### src/rtl/ucsbece154a_mem_arbiter_if.sv
// Requester ports and unified memory port of the two-way memory arbiter.
// The slave modport is the arbiter's view; the master modport is the requester and memory side.
interface ucsbece154a_mem_arbiter_if #(
   parameter int ADDR_W = 32,
   parameter int DATA_W = 32
);
   logic              core_req_i;
   logic              core_we_i;
   logic [ADDR_W-1:0] core_addr_i;
   logic [DATA_W-1:0] core_wdata_i;
   logic              core_ack_o;
   logic [DATA_W-1:0] core_rdata_o;
   logic              aux_req_i;
   logic              aux_we_i;
   logic [ADDR_W-1:0] aux_addr_i;
   logic [DATA_W-1:0] aux_wdata_i;
   logic              aux_ack_o;
   logic [DATA_W-1:0] aux_rdata_o;
   logic              err_o;
   logic              busy_o;
   logic              mem_req_o;
   logic              mem_we_o;
   logic [ADDR_W-1:0] mem_addr_o;
   logic [DATA_W-1:0] mem_wdata_o;
   logic [DATA_W-1:0] mem_rdata_i;
   logic              mem_ready_i;

   modport slave (
      input  core_req_i, core_we_i, core_addr_i, core_wdata_i,
      input  aux_req_i, aux_we_i, aux_addr_i, aux_wdata_i,
      input  mem_rdata_i, mem_ready_i,
      output core_ack_o, core_rdata_o, aux_ack_o, aux_rdata_o, err_o, busy_o,
      output mem_req_o, mem_we_o, mem_addr_o, mem_wdata_o
   );

   modport master (
      output core_req_i, core_we_i, core_addr_i, core_wdata_i,
      output aux_req_i, aux_we_i, aux_addr_i, aux_wdata_i,
      output mem_rdata_i, mem_ready_i,
      input  core_ack_o, core_rdata_o, aux_ack_o, aux_rdata_o, err_o, busy_o,
      input  mem_req_o, mem_we_o, mem_addr_o, mem_wdata_o
   );
endinterface

### src/rtl/ucsbece154a_mem_arbiter.sv
// Core/aux arbiter for the unified memory port: grant -> held BUSY request -> 1-cycle ack, err_o on MAX_WAIT timeout.
// Ack arrives one cycle after mem_ready_i; requests are ignored outside IDLE; UCSBECE154A_ARB_RR_EN selects round-robin.
module ucsbece154a_mem_arbiter #(
   parameter int ADDR_W   = 32,
   parameter int DATA_W   = 32,
   parameter int MAX_WAIT = 15
) (
   input  logic clk,
   input  logic reset,
   ucsbece154a_mem_arbiter_if.slave bus
);
   typedef enum logic [1:0] {IDLE = 2'd0, BUSY = 2'd1, RESP = 2'd2} state_t;
   typedef enum logic {GRANT_CORE = 1'b0, GRANT_AUX = 1'b1} grant_t;
   typedef struct packed {
      logic              we;
      logic [ADDR_W-1:0] addr;
      logic [DATA_W-1:0] wdata;
   } mem_cmd_t;

   localparam logic [7:0] WAIT_LAST = 8'(MAX_WAIT - 1);

   state_t            state_q, state_d;
   grant_t            last_grant_q, last_grant_d;
   mem_cmd_t          cmd_q, cmd_d;
   logic [7:0]        cnt_q, cnt_d;
   logic              mem_req_q, mem_req_d;
   logic              core_ack_q, core_ack_d;
   logic              aux_ack_q, aux_ack_d;
   logic              err_q, err_d;
   logic [DATA_W-1:0] core_rdata_q, core_rdata_d;
   logic [DATA_W-1:0] aux_rdata_q, aux_rdata_d;
   logic [DATA_W-1:0] resp_dat;
   logic              win_aux;

`ifdef UCSBECE154A_ARB_RR_EN
   assign win_aux = bus.aux_req_i && (!bus.core_req_i || last_grant_q == GRANT_CORE);
`else
   assign win_aux = !bus.core_req_i;
`endif

   // A timeout returns zero data to the owner, so the owner never sees stale data flagged as valid.
   assign resp_dat = bus.mem_ready_i ? bus.mem_rdata_i : '0;

   always_comb begin
      state_d      = state_q;
      last_grant_d = last_grant_q;
      cmd_d        = cmd_q;
      cnt_d        = cnt_q;
      mem_req_d    = mem_req_q;
      core_ack_d   = 1'b0;
      aux_ack_d    = 1'b0;
      err_d        = 1'b0;
      core_rdata_d = core_rdata_q;
      aux_rdata_d  = aux_rdata_q;
      case (state_q)
         IDLE: begin
            if (bus.core_req_i || bus.aux_req_i) begin
               state_d   = BUSY;
               mem_req_d = 1'b1;
               cnt_d     = '0;
               if (win_aux) begin
                  last_grant_d = GRANT_AUX;
                  cmd_d        = {bus.aux_we_i, bus.aux_addr_i, bus.aux_wdata_i};
               end else begin
                  last_grant_d = GRANT_CORE;
                  cmd_d        = {bus.core_we_i, bus.core_addr_i, bus.core_wdata_i};
               end
            end
         end
         BUSY: begin
            if (bus.mem_ready_i || cnt_q == WAIT_LAST) begin
               state_d    = RESP;
               mem_req_d  = 1'b0;
               err_d      = !bus.mem_ready_i;
               core_ack_d = (last_grant_q == GRANT_CORE);
               aux_ack_d  = (last_grant_q == GRANT_AUX);
               if (!bus.mem_ready_i || !cmd_q.we) begin
                  if (last_grant_q == GRANT_AUX) aux_rdata_d  = resp_dat;
                  else                           core_rdata_d = resp_dat;
               end
            end else begin
               cnt_d = cnt_q + 8'd1;
            end
         end
         RESP: state_d = IDLE;
         default: begin
            state_d   = IDLE;
            mem_req_d = 1'b0;
         end
      endcase
   end

   always_ff @(posedge clk or posedge reset) begin
      if (reset) begin
         state_q      <= IDLE;
         last_grant_q <= GRANT_AUX;
         cmd_q        <= '0;
         cnt_q        <= '0;
         mem_req_q    <= 1'b0;
         core_ack_q   <= 1'b0;
         aux_ack_q    <= 1'b0;
         err_q        <= 1'b0;
         core_rdata_q <= '0;
         aux_rdata_q  <= '0;
      end else begin
         state_q      <= state_d;
         last_grant_q <= last_grant_d;
         cmd_q        <= cmd_d;
         cnt_q        <= cnt_d;
         mem_req_q    <= mem_req_d;
         core_ack_q   <= core_ack_d;
         aux_ack_q    <= aux_ack_d;
         err_q        <= err_d;
         core_rdata_q <= core_rdata_d;
         aux_rdata_q  <= aux_rdata_d;
      end
   end

   assign bus.core_ack_o   = core_ack_q;
   assign bus.core_rdata_o = core_rdata_q;
   assign bus.aux_ack_o    = aux_ack_q;
   assign bus.aux_rdata_o  = aux_rdata_q;
   assign bus.err_o        = err_q;
   assign bus.busy_o       = (state_q != IDLE);
   assign bus.mem_req_o    = mem_req_q;
   assign bus.mem_we_o     = cmd_q.we;
   assign bus.mem_addr_o   = cmd_q.addr;
   assign bus.mem_wdata_o  = cmd_q.wdata;
endmodule

### src/flat_wrapper.sv
// flat-port wrapper written by rule: the top's interface ports become plain ports
module ucsbece154a_mem_arbiter_flat 
#(
   parameter int ADDR_W   = 32,
   parameter int DATA_W   = 32,
   parameter int MAX_WAIT = 15
)
  (clk, reset, bus_core_req_i, bus_core_we_i, bus_core_addr_i, bus_core_wdata_i, bus_aux_req_i, bus_aux_we_i, bus_aux_addr_i, bus_aux_wdata_i, bus_mem_rdata_i, bus_mem_ready_i, bus_core_ack_o, bus_core_rdata_o, bus_aux_ack_o, bus_aux_rdata_o, bus_err_o, bus_busy_o, bus_mem_req_o, bus_mem_we_o, bus_mem_addr_o, bus_mem_wdata_o);
  ucsbece154a_mem_arbiter_if #(.ADDR_W(ADDR_W), .DATA_W(DATA_W)) bus_i ();
  input  logic clk;
  input  logic reset;
  input wire logic [$bits(bus_i.core_req_i)-1:0] bus_core_req_i;
  input wire logic [$bits(bus_i.core_we_i)-1:0] bus_core_we_i;
  input wire logic [$bits(bus_i.core_addr_i)-1:0] bus_core_addr_i;
  input wire logic [$bits(bus_i.core_wdata_i)-1:0] bus_core_wdata_i;
  input wire logic [$bits(bus_i.aux_req_i)-1:0] bus_aux_req_i;
  input wire logic [$bits(bus_i.aux_we_i)-1:0] bus_aux_we_i;
  input wire logic [$bits(bus_i.aux_addr_i)-1:0] bus_aux_addr_i;
  input wire logic [$bits(bus_i.aux_wdata_i)-1:0] bus_aux_wdata_i;
  input wire logic [$bits(bus_i.mem_rdata_i)-1:0] bus_mem_rdata_i;
  input wire logic [$bits(bus_i.mem_ready_i)-1:0] bus_mem_ready_i;
  output wire logic [$bits(bus_i.core_ack_o)-1:0] bus_core_ack_o;
  output wire logic [$bits(bus_i.core_rdata_o)-1:0] bus_core_rdata_o;
  output wire logic [$bits(bus_i.aux_ack_o)-1:0] bus_aux_ack_o;
  output wire logic [$bits(bus_i.aux_rdata_o)-1:0] bus_aux_rdata_o;
  output wire logic [$bits(bus_i.err_o)-1:0] bus_err_o;
  output wire logic [$bits(bus_i.busy_o)-1:0] bus_busy_o;
  output wire logic [$bits(bus_i.mem_req_o)-1:0] bus_mem_req_o;
  output wire logic [$bits(bus_i.mem_we_o)-1:0] bus_mem_we_o;
  output wire logic [$bits(bus_i.mem_addr_o)-1:0] bus_mem_addr_o;
  output wire logic [$bits(bus_i.mem_wdata_o)-1:0] bus_mem_wdata_o;
  assign bus_i.core_req_i = bus_core_req_i;
  assign bus_i.core_we_i = bus_core_we_i;
  assign bus_i.core_addr_i = bus_core_addr_i;
  assign bus_i.core_wdata_i = bus_core_wdata_i;
  assign bus_i.aux_req_i = bus_aux_req_i;
  assign bus_i.aux_we_i = bus_aux_we_i;
  assign bus_i.aux_addr_i = bus_aux_addr_i;
  assign bus_i.aux_wdata_i = bus_aux_wdata_i;
  assign bus_i.mem_rdata_i = bus_mem_rdata_i;
  assign bus_i.mem_ready_i = bus_mem_ready_i;
  assign bus_core_ack_o = bus_i.core_ack_o;
  assign bus_core_rdata_o = bus_i.core_rdata_o;
  assign bus_aux_ack_o = bus_i.aux_ack_o;
  assign bus_aux_rdata_o = bus_i.aux_rdata_o;
  assign bus_err_o = bus_i.err_o;
  assign bus_busy_o = bus_i.busy_o;
  assign bus_mem_req_o = bus_i.mem_req_o;
  assign bus_mem_we_o = bus_i.mem_we_o;
  assign bus_mem_addr_o = bus_i.mem_addr_o;
  assign bus_mem_wdata_o = bus_i.mem_wdata_o;
  ucsbece154a_mem_arbiter #(.ADDR_W(ADDR_W), .DATA_W(DATA_W), .MAX_WAIT(MAX_WAIT)) u_core (.clk(clk), .reset(reset), .bus(bus_i));
endmodule
### config.mk
export PLATFORM = ihp-sg13g2
export DESIGN_NAME = ucsbece154a_mem_arbiter_flat
export DESIGN_NICKNAME = d
export VERILOG_FILES = /design/src/rtl/ucsbece154a_mem_arbiter_if.sv /design/src/rtl/ucsbece154a_mem_arbiter.sv /design/src/flat_wrapper.sv
export SDC_FILE = /design/constraint.sdc
export NUM_CORES = 1
export LEC_CHECK = 0
export BUFFER_PORTS_ARGS = -buffer_cell sg13g2_buf_2
export CORE_UTILIZATION = 50
export CTS_CLUSTER_DIAMETER = 40
export DETAILED_ROUTE_END_ITERATION = 16
export PLACE_DENSITY = 0.83
export SLEW_MARGIN = 20
export SYNTH_ARGS = -nofsm -noshare
export SYNTH_HDL_FRONTEND = slang
export SYNTH_SLANG_ARGS = --single-unit
export TNS_END_PERCENT = 10
### constraint.sdc
create_clock -name clk -period 4.2 [get_ports clk]
set_clock_uncertainty 0.15 [all_clocks]
set_input_delay 0.63 -clock clk [delete_from_list [all_inputs] [get_ports clk]]
set_output_delay 0.63 -clock clk [all_outputs]
set_load 0.05 [all_outputs]
==> results of run 1 <==
## worst max-delay path: cells and delay by family
family | cells | cell delay (ns)
and+or+nand+nor | 1 | 0.14
AOI/OAI and AO/OA | 2 | 0.48
buffers and inverters | 4 | 0.68
## layer usage
layer	global-route usage	vias to the layer above	wire length [um]
Metal4	0	2	405
Metal1	-	3176	-
Metal5	0	-	36
Metal3	0.1998	88	15380
Metal2	0.2196	2617	13160
## power by group through the flow
stage / registers [mW] / clock network [mW] / logic, mW
after floorplan: 3.78 / 0 / 0.656
after global placement: 2.91 / 0 / 2.15
after detailed placement: 2.91 / 0 / 2.18
after CTS: 2.91 / 1.63 / 2.19
after global routing: 2.95 / 1.70 / 2.31
final: 2.90 / 1.62 / 2.18
## cells in the final DEF (no fill, tap or decap), types with 2 or more instances in the layout
master    synthesis  routed
dfrbpq_1        144     144
nor2_2            2       2
or2_1             2       2
buf_1            13      84
o21ai_1          71      71
buf_16            0      16
or3_1             2       2
nand4_1           4       4
nor2_1           73      73
a21oi_1          68      68
xnor2_1           3       3
nand3b_1          3       3
nor2b_1          67      67
a21o_1           66      66
or3_2             2       2
nor3_1            2       2
inv_1            10      26
buf_2            17     300
buf_8             8      33
nand2_1         101     101
and2_1            3       3
nand3_1           3       3
## state kept, by name, indices dropped and copies added (netlist names)
| register | count |
|---|---|
| u_core.last_grant_q | 1 |
| u_core.bus.mem_wdata_o | 32 |
| u_core.bus.core_ack_o | 1 |
| u_core.bus.mem_addr_o | 32 |
| u_core.bus.aux_ack_o | 1 |
| u_core.bus.aux_rdata_o | 32 |
| u_core.bus.err_o | 1 |
| u_core.cnt_q | 8 |
| u_core.bus.core_rdata_o | 32 |
| u_core.bus.mem_req_o | 1 |
| u_core.state_q | 2 |
| u_core.bus.mem_we_o | 1 |
## stage by stage
stage / worst slack (ns) / cells / power (mW) / hold WS, ns
floorplan: 0.7561 / 687 / 4.438 / 0.1476
global placement: 2.038 / 1018 / 5.055 / 0.1210
detailed placement: 1.992 / 1018 / 5.099 / 0.1270
CTS: 2.368 / 1083 / 6.728 / 0.1342
global route: 2.218 / 1083 / 6.960 / 0.1452
finish: 2.354 / 1083 / 6.696 / 0.1306
## final timing paths
kind,from,end,slack (ns),cells after the start
hold reg to reg,u_core.bus.mem_wdata_o[9]$_DFFE_PP0P_,u_core.bus.mem_wdata_o[9]$_DFFE_PP0P_,0.13,2
max in group asynchronous,reset,u_core.bus.core_rdata_o[8]$_DFFE_PP0P_,2.53,6
setup reg to reg,u_core.state_q[0]$_DFFE_PP0P_,u_core.bus.mem_wdata_o[11]$_DFFE_PP0P_,2.51,9
hold / removal,u_core.bus.mem_wdata_o[9]$_DFFE_PP0P_,u_core.bus.mem_wdata_o[9]$_DFFE_PP0P_,0.13,2
setup / recovery,bus_mem_ready_i,u_core.bus.aux_rdata_o[16]$_DFFE_PP0P_,2.35,7
min in group asynchronous,reset,u_core.bus.mem_addr_o[9]$_DFFE_PP0P_,0.41,2
## kinds of logic (layout without fill, tap and decap cells)
kind of cell | Yosys count | in the layout
flops | 144 | 144
compound gates | 207 | 207
simple gates | 270 | 270
buf+inv | 63 | 459
xor+xnor | 3 | 3
## layout make-up
cell class              count  area [um^2]
clock inverters            16        87.09
clock buffers              49         1504
flip-flops and latches    144         7054
fillers                  1071         7044
repair buffers            384         3331
inverters                  10        54.43
multi-input cells         480         4367
==> results.sh, run 1 <==
export IMPL_core_area_um2=23440
export IMPL_synth_warning_count=1
export IMPL_cts_max_level=5
export IMPL_ys_flop_type="dfrbpq_1"
export IMPL_vias=5883
export IMPL_area_growth_pct=35.18
export IMPL_synth_comb_area_leader="simple AND/OR/NAND/NOR gates"
export IMPL_worstSetupPathType="input port to flip-flop"
export IMPL_syn_cell_area_um2=12130
export IMPL_syn_inst=687
export IMPL_leakage_nw=575.8
export IMPL_synth_compound_area_frac=0.1751
export IMPL_crit_top_cell="buf_1"
export IMPL_setup_tns_ns=0
export IMPL_cts_setup_buffers=0
export IMPL_syn_nets=854
export IMPL_yosys_top_cells_area="dfrbpq_1 (58%), a21o_1 (6.9%), nand2_1 (6.0%)"
export IMPL_fin_nets=1236
export IMPL_cts_path_max_buffers=3
export IMPL_slowest_stage="o21ai_1"
export IMPL_port_buffers=300
export IMPL_cts_resized=0
export IMPL_io_pins=301
export IMPL_max_freq_mhz=541.7
export IMPL_period_minus_slack_ns=1.846
export IMPL_synth_seq_area_share=0.5815
export IMPL_fin_crit_sh=0.4395
export IMPL_synth_area_per_cell_um2=17.66
export IMPL_finish_instance_area_um2=16400
export IMPL_rsz0062_at_grt="false"
export IMPL_end_kind="flip-flop"
export IMPL_post_route_util=0.6995
export IMPL_synth_seq_cells=144
export IMPL_seq_power_share=0.433
export IMPL_slew_violations=0
export IMPL_yosysTopAreaCell="dfrbpq_1"
export IMPL_grt_pass1_wl_um=43260
export IMPL_root_buffer="buf_8"
export IMPL_netlist_area_leader_share=0.5815
export IMPL_cts_tree="built"
export IMPL_place_area_um2=14810
export IMPL_die_w_um=190.8
export IMPL_power_density_nw_per_um2=408.4
export IMPL_p_sw_mw=2.229
export IMPL_muxShareOfSynthArea=0
export IMPL_slowest_delay_ns=0.33
export IMPL_start_util=0.5175
export IMPL_worst_pin_slew_ns=0.3675
export IMPL_critPathMaxFanout=8
export IMPL_drt_initial_drc_count=279
export IMPL_cp_required_ns=4.29
export IMPL_grt_max_degree=17
export IMPL_track_usage=0.1047
export IMPL_grt_overflow_total=0
export IMPL_taps=0
export IMPL_die_area_um2=36390
export IMPL_internal_power_mw=4.467
export IMPL_die_h_um=190.8
export IMPL_routed_wl_um=28980
export IMPL_max_slew_margin_rel=0.8534
export IMPL_firstDrtPassIters=4
export IMPL_yosysMostFrequentCell="dfrbpq_1"
export IMPL_synth_cell_types=30
export IMPL_violations="fanout limit"
export IMPL_antenna_left=0
export IMPL_synthXorXnorAreaFrac=0.003590
export IMPL_row_count=40
export IMPL_post_dp_hpwl_um=23630
export IMPL_drv_fanout=1
export IMPL_clkSinkCount=144
export IMPL_synth_common_cells="dfrbpq_1 (144), nand2_1 (101), nor2_1 (73)"
export IMPL_clock_latency_ns=0.37
export IMPL_grt_pass1_vias=6328
export IMPL_p_clk_frac=0.242
export IMPL_clkTransAtPathRegs_ns=0.03
export IMPL_synth_simple_gate_area_frac=0.1813
export IMPL_crit_chain="buf_2 -> nor2b_1 -> buf_1 -> o21ai_1 -> buf_1 -> buf_1 -> a21o_1"
export IMPL_drive_gt1_frac=0.3296
export IMPL_cts_hold_buf=0
export IMPL_maxCapViolCount=0
export IMPL_grt_antenna_before_repair=0
export IMPL_arrival_ns=1.94
export IMPL_netSwitchingFraction=0.3328
export IMPL_finalSetupViolCount=0
export IMPL_worstSetupStartpointType="input port"
export IMPL_peakVddDrop_mv=30.53
export IMPL_finalHoldViolations=0
export IMPL_n_antenna_cell=0
export IMPL_min_path_type="flip-flop to flip-flop"
export IMPL_drc=0
export IMPL_cts_buffers=49
export IMPL_gp_congestion=0.6316
export IMPL_wl_per_cell_um=26.75
export IMPL_routed_via_density=5.432
export IMPL_status="complete, but fails checks"
export IMPL_p_comb_frac=0.325
Note: power is estimated with default switching activity, not from simulation.
==> run 2, diff against run 1 <==
Clock period 4.2 ns to 1.81 ns, I/O delays scaled along.
==> run 2 against run 1 <==
Compared with the run above:
- the flow still finishes with violations (fanout limit)
- cell area grew 11%
- count of clock-buffer cells in the layout unchanged
- sequential power rose by 130%
- core utilization rose by 7.9 points
- critical path type unchanged
- largest cell class unchanged
==> results.sh, run 2 (synthesis results as in run 1) <==
export IMPL_port_buffers=300
export IMPL_fin_crit_sh=0.8884
export IMPL_root_buffer="buf_8"
export IMPL_max_slew_margin_rel=0.8430
export IMPL_max_freq_mhz=621.9
export IMPL_cts_resized=0
export IMPL_antenna_left=0
export IMPL_seq_power_share=0.422
export IMPL_cts_path_max_buffers=3
export IMPL_routed_via_density=6.105
export IMPL_io_pins=301
export IMPL_violations="fanout limit"
export IMPL_p_sw_mw=5.544
export IMPL_die_area_um2=36390
export IMPL_cts_tree="built"
export IMPL_drive_gt1_frac=0.3081
export IMPL_grt_pass1_wl_um=54610
export IMPL_row_count=40
export IMPL_p_comb_frac=0.342
export IMPL_r2r_end="u_core.bus.core_rdata_o[11]$_DFFE_PP0P_"
export IMPL_rsz0062_at_grt="false"
export IMPL_rrSetupSlack_ns=0.36
export IMPL_peakVddDrop_mv=20.38
export IMPL_arrival_ns=1.70
export IMPL_worst_pin_slew_ns=0.3938
export IMPL_final_cell_mix="buf_2 (311), dfrbpq_1 (144), nand2_1 (101), dlygate4sd3_1 (101), buf_1 (91)"
export IMPL_core_area_um2=23440
export IMPL_start_util=0.5175
export IMPL_cts_max_level=5
export IMPL_cp_required_ns=1.91
export IMPL_grt_antenna_before_repair=0
export IMPL_wl_per_cell_um=32.32
export IMPL_finalHoldViolations=0
export IMPL_grt_pass1_vias=7271
export IMPL_setup_tns_ns=0
export IMPL_grt_overflow_total=0
export IMPL_n_antenna_cell=0
export IMPL_clkTransAtPathRegs_ns=0.03
export IMPL_drc=0
export IMPL_end_kind="flip-flop"
export IMPL_worstSetupStartpointType="input port"
export IMPL_r2r_start="u_core.bus.mem_we_o$_DFFE_PP0P_"
export IMPL_area_growth_pct=50.37
export IMPL_holdWs_ns=0.01947
export IMPL_drv_fanout=1
export IMPL_status="complete, but fails checks"
export IMPL_die_h_um=190.8
export IMPL_p_clk_frac=0.236
export IMPL_min_path_type="input port to flip-flop"
export IMPL_clkSinkCount=144
export IMPL_gp_congestion=0.6118
export IMPL_final_common_cell="buf_2"
export IMPL_post_dp_hpwl_um=24340
export IMPL_power_density_nw_per_um2=882.9
export IMPL_grt_max_degree=17
export IMPL_maxCapViolCount=0
export IMPL_vias=7350
export IMPL_routed_wl_um=38910
export IMPL_internal_power_mw=10.56
export IMPL_critPathMaxFanout=8
export IMPL_period_minus_slack_ns=1.608
export IMPL_drt_initial_drc_count=634
export IMPL_firstDrtPassIters=6
export IMPL_netSwitchingFraction=0.3442
export IMPL_die_w_um=190.8
export IMPL_leakage_nw=526.7
export IMPL_worstSetupPathType="input port to flip-flop"
export IMPL_startpoint="bus_core_req_i"
export IMPL_taps=0
export IMPL_cts_buffers=49
export IMPL_cp_endpoint="u_core.bus.mem_addr_o[4]$_DFFE_PP0P_"
export IMPL_track_usage=0.1334
export IMPL_fin_nets=1357
export IMPL_finalSetupViolCount=0
export IMPL_clock_latency_ns=0.37
export IMPL_rr_worst_depth=7
export IMPL_slew_violations=0
[run 2: cell type report]
| type | instances | area [um^2] |
|---|---|---|
| clock buffers | 49 | 1504 |
| clock inverters | 16 | 87.09 |
| fillers | 815 | 5200 |
| inverters | 10 | 59.88 |
| multi-input cells | 480 | 4367 |
| flip-flops and latches | 144 | 7054 |
| repair buffers | 505 | 5169 |
[run 2: per-layer routing]
metal | GRT usage | vias up | wire length, um
Metal3 | 0.2136 | 438 | 17700
Metal5 | 0 | - | 10
Metal2 | 0.3234 | 3476 | 18530
Metal4 | 0.008820 | 5 | 2676
Metal1 | - | 3431 | -
[run 2: worst min-delay path by stage]
stage                                                       from                                      to  slack (ns)  depth (start not counted)
after CTS                                     bus_aux_addr_i[14]   u_core.bus.mem_addr_o[14]$_DFFE_PP0P_      0.0003                          4
after floorplan                      u_core.cnt_q[4]$_DFFE_PP0P_             u_core.cnt_q[4]$_DFFE_PP0P_        0.15                          2
after global placement    u_core.bus.mem_wdata_o[29]$_DFFE_PP0P_  u_core.bus.mem_wdata_o[29]$_DFFE_PP0P_        0.12                          2
after detailed placement   u_core.bus.mem_addr_o[15]$_DFFE_PP0P_   u_core.bus.mem_addr_o[15]$_DFFE_PP0P_        0.13                          2
final                                         bus_aux_wdata_i[5]   u_core.bus.mem_wdata_o[5]$_DFFE_PP0P_        0.02                          4
after global routing                          bus_aux_addr_i[31]   u_core.bus.mem_addr_o[31]$_DFFE_PP0P_       0.001                          4
[run 2: per-stage QoR]
step                worst slack (ns)  cell area, um^2  cells    util  power, mW
floorplan                     0.5533            12140    687       -      10.26
global placement              0.2679            15000   1038  0.6399      11.83
detailed placement            0.1942            15000   1038  0.6399      11.94
CTS                           0.3681            18110   1196  0.7726      15.86
global route                  0.1882            18240   1204  0.7782      16.63
finish                        0.2019            18240   1204  0.7782      16.11
[run 2: power groups by stage]
stage / registers, mW / clock network, mW / logic, mW
2_1_floorplan: 8.74 / 0 / 1.52
3_3_place_gp: 6.73 / 0 / 5.10
3_5_place_dp: 6.75 / 0 / 5.19
4_1_cts: 6.74 / 3.78 / 5.34
5_1_grt: 6.88 / 3.97 / 5.78
6_report: 6.79 / 3.80 / 5.51
[run 2: critical path: stages]
cell	delay, ns
buf_2	0.12
buf_1	0.22
buf_1	0.21
buf_1	0.21
nor2b_1	0.09
a21oi_1	0.11
dlygate4sd3_1	0.41
o21ai_1	0.06
[run 2: repair_timing]
| action | in CTS | in global routing |
|---|---|---|
| hold buffers | 93 | 8 |
| setup buffers | 0 | 0 |
| hold endpoints to repair | 101 | 9 |
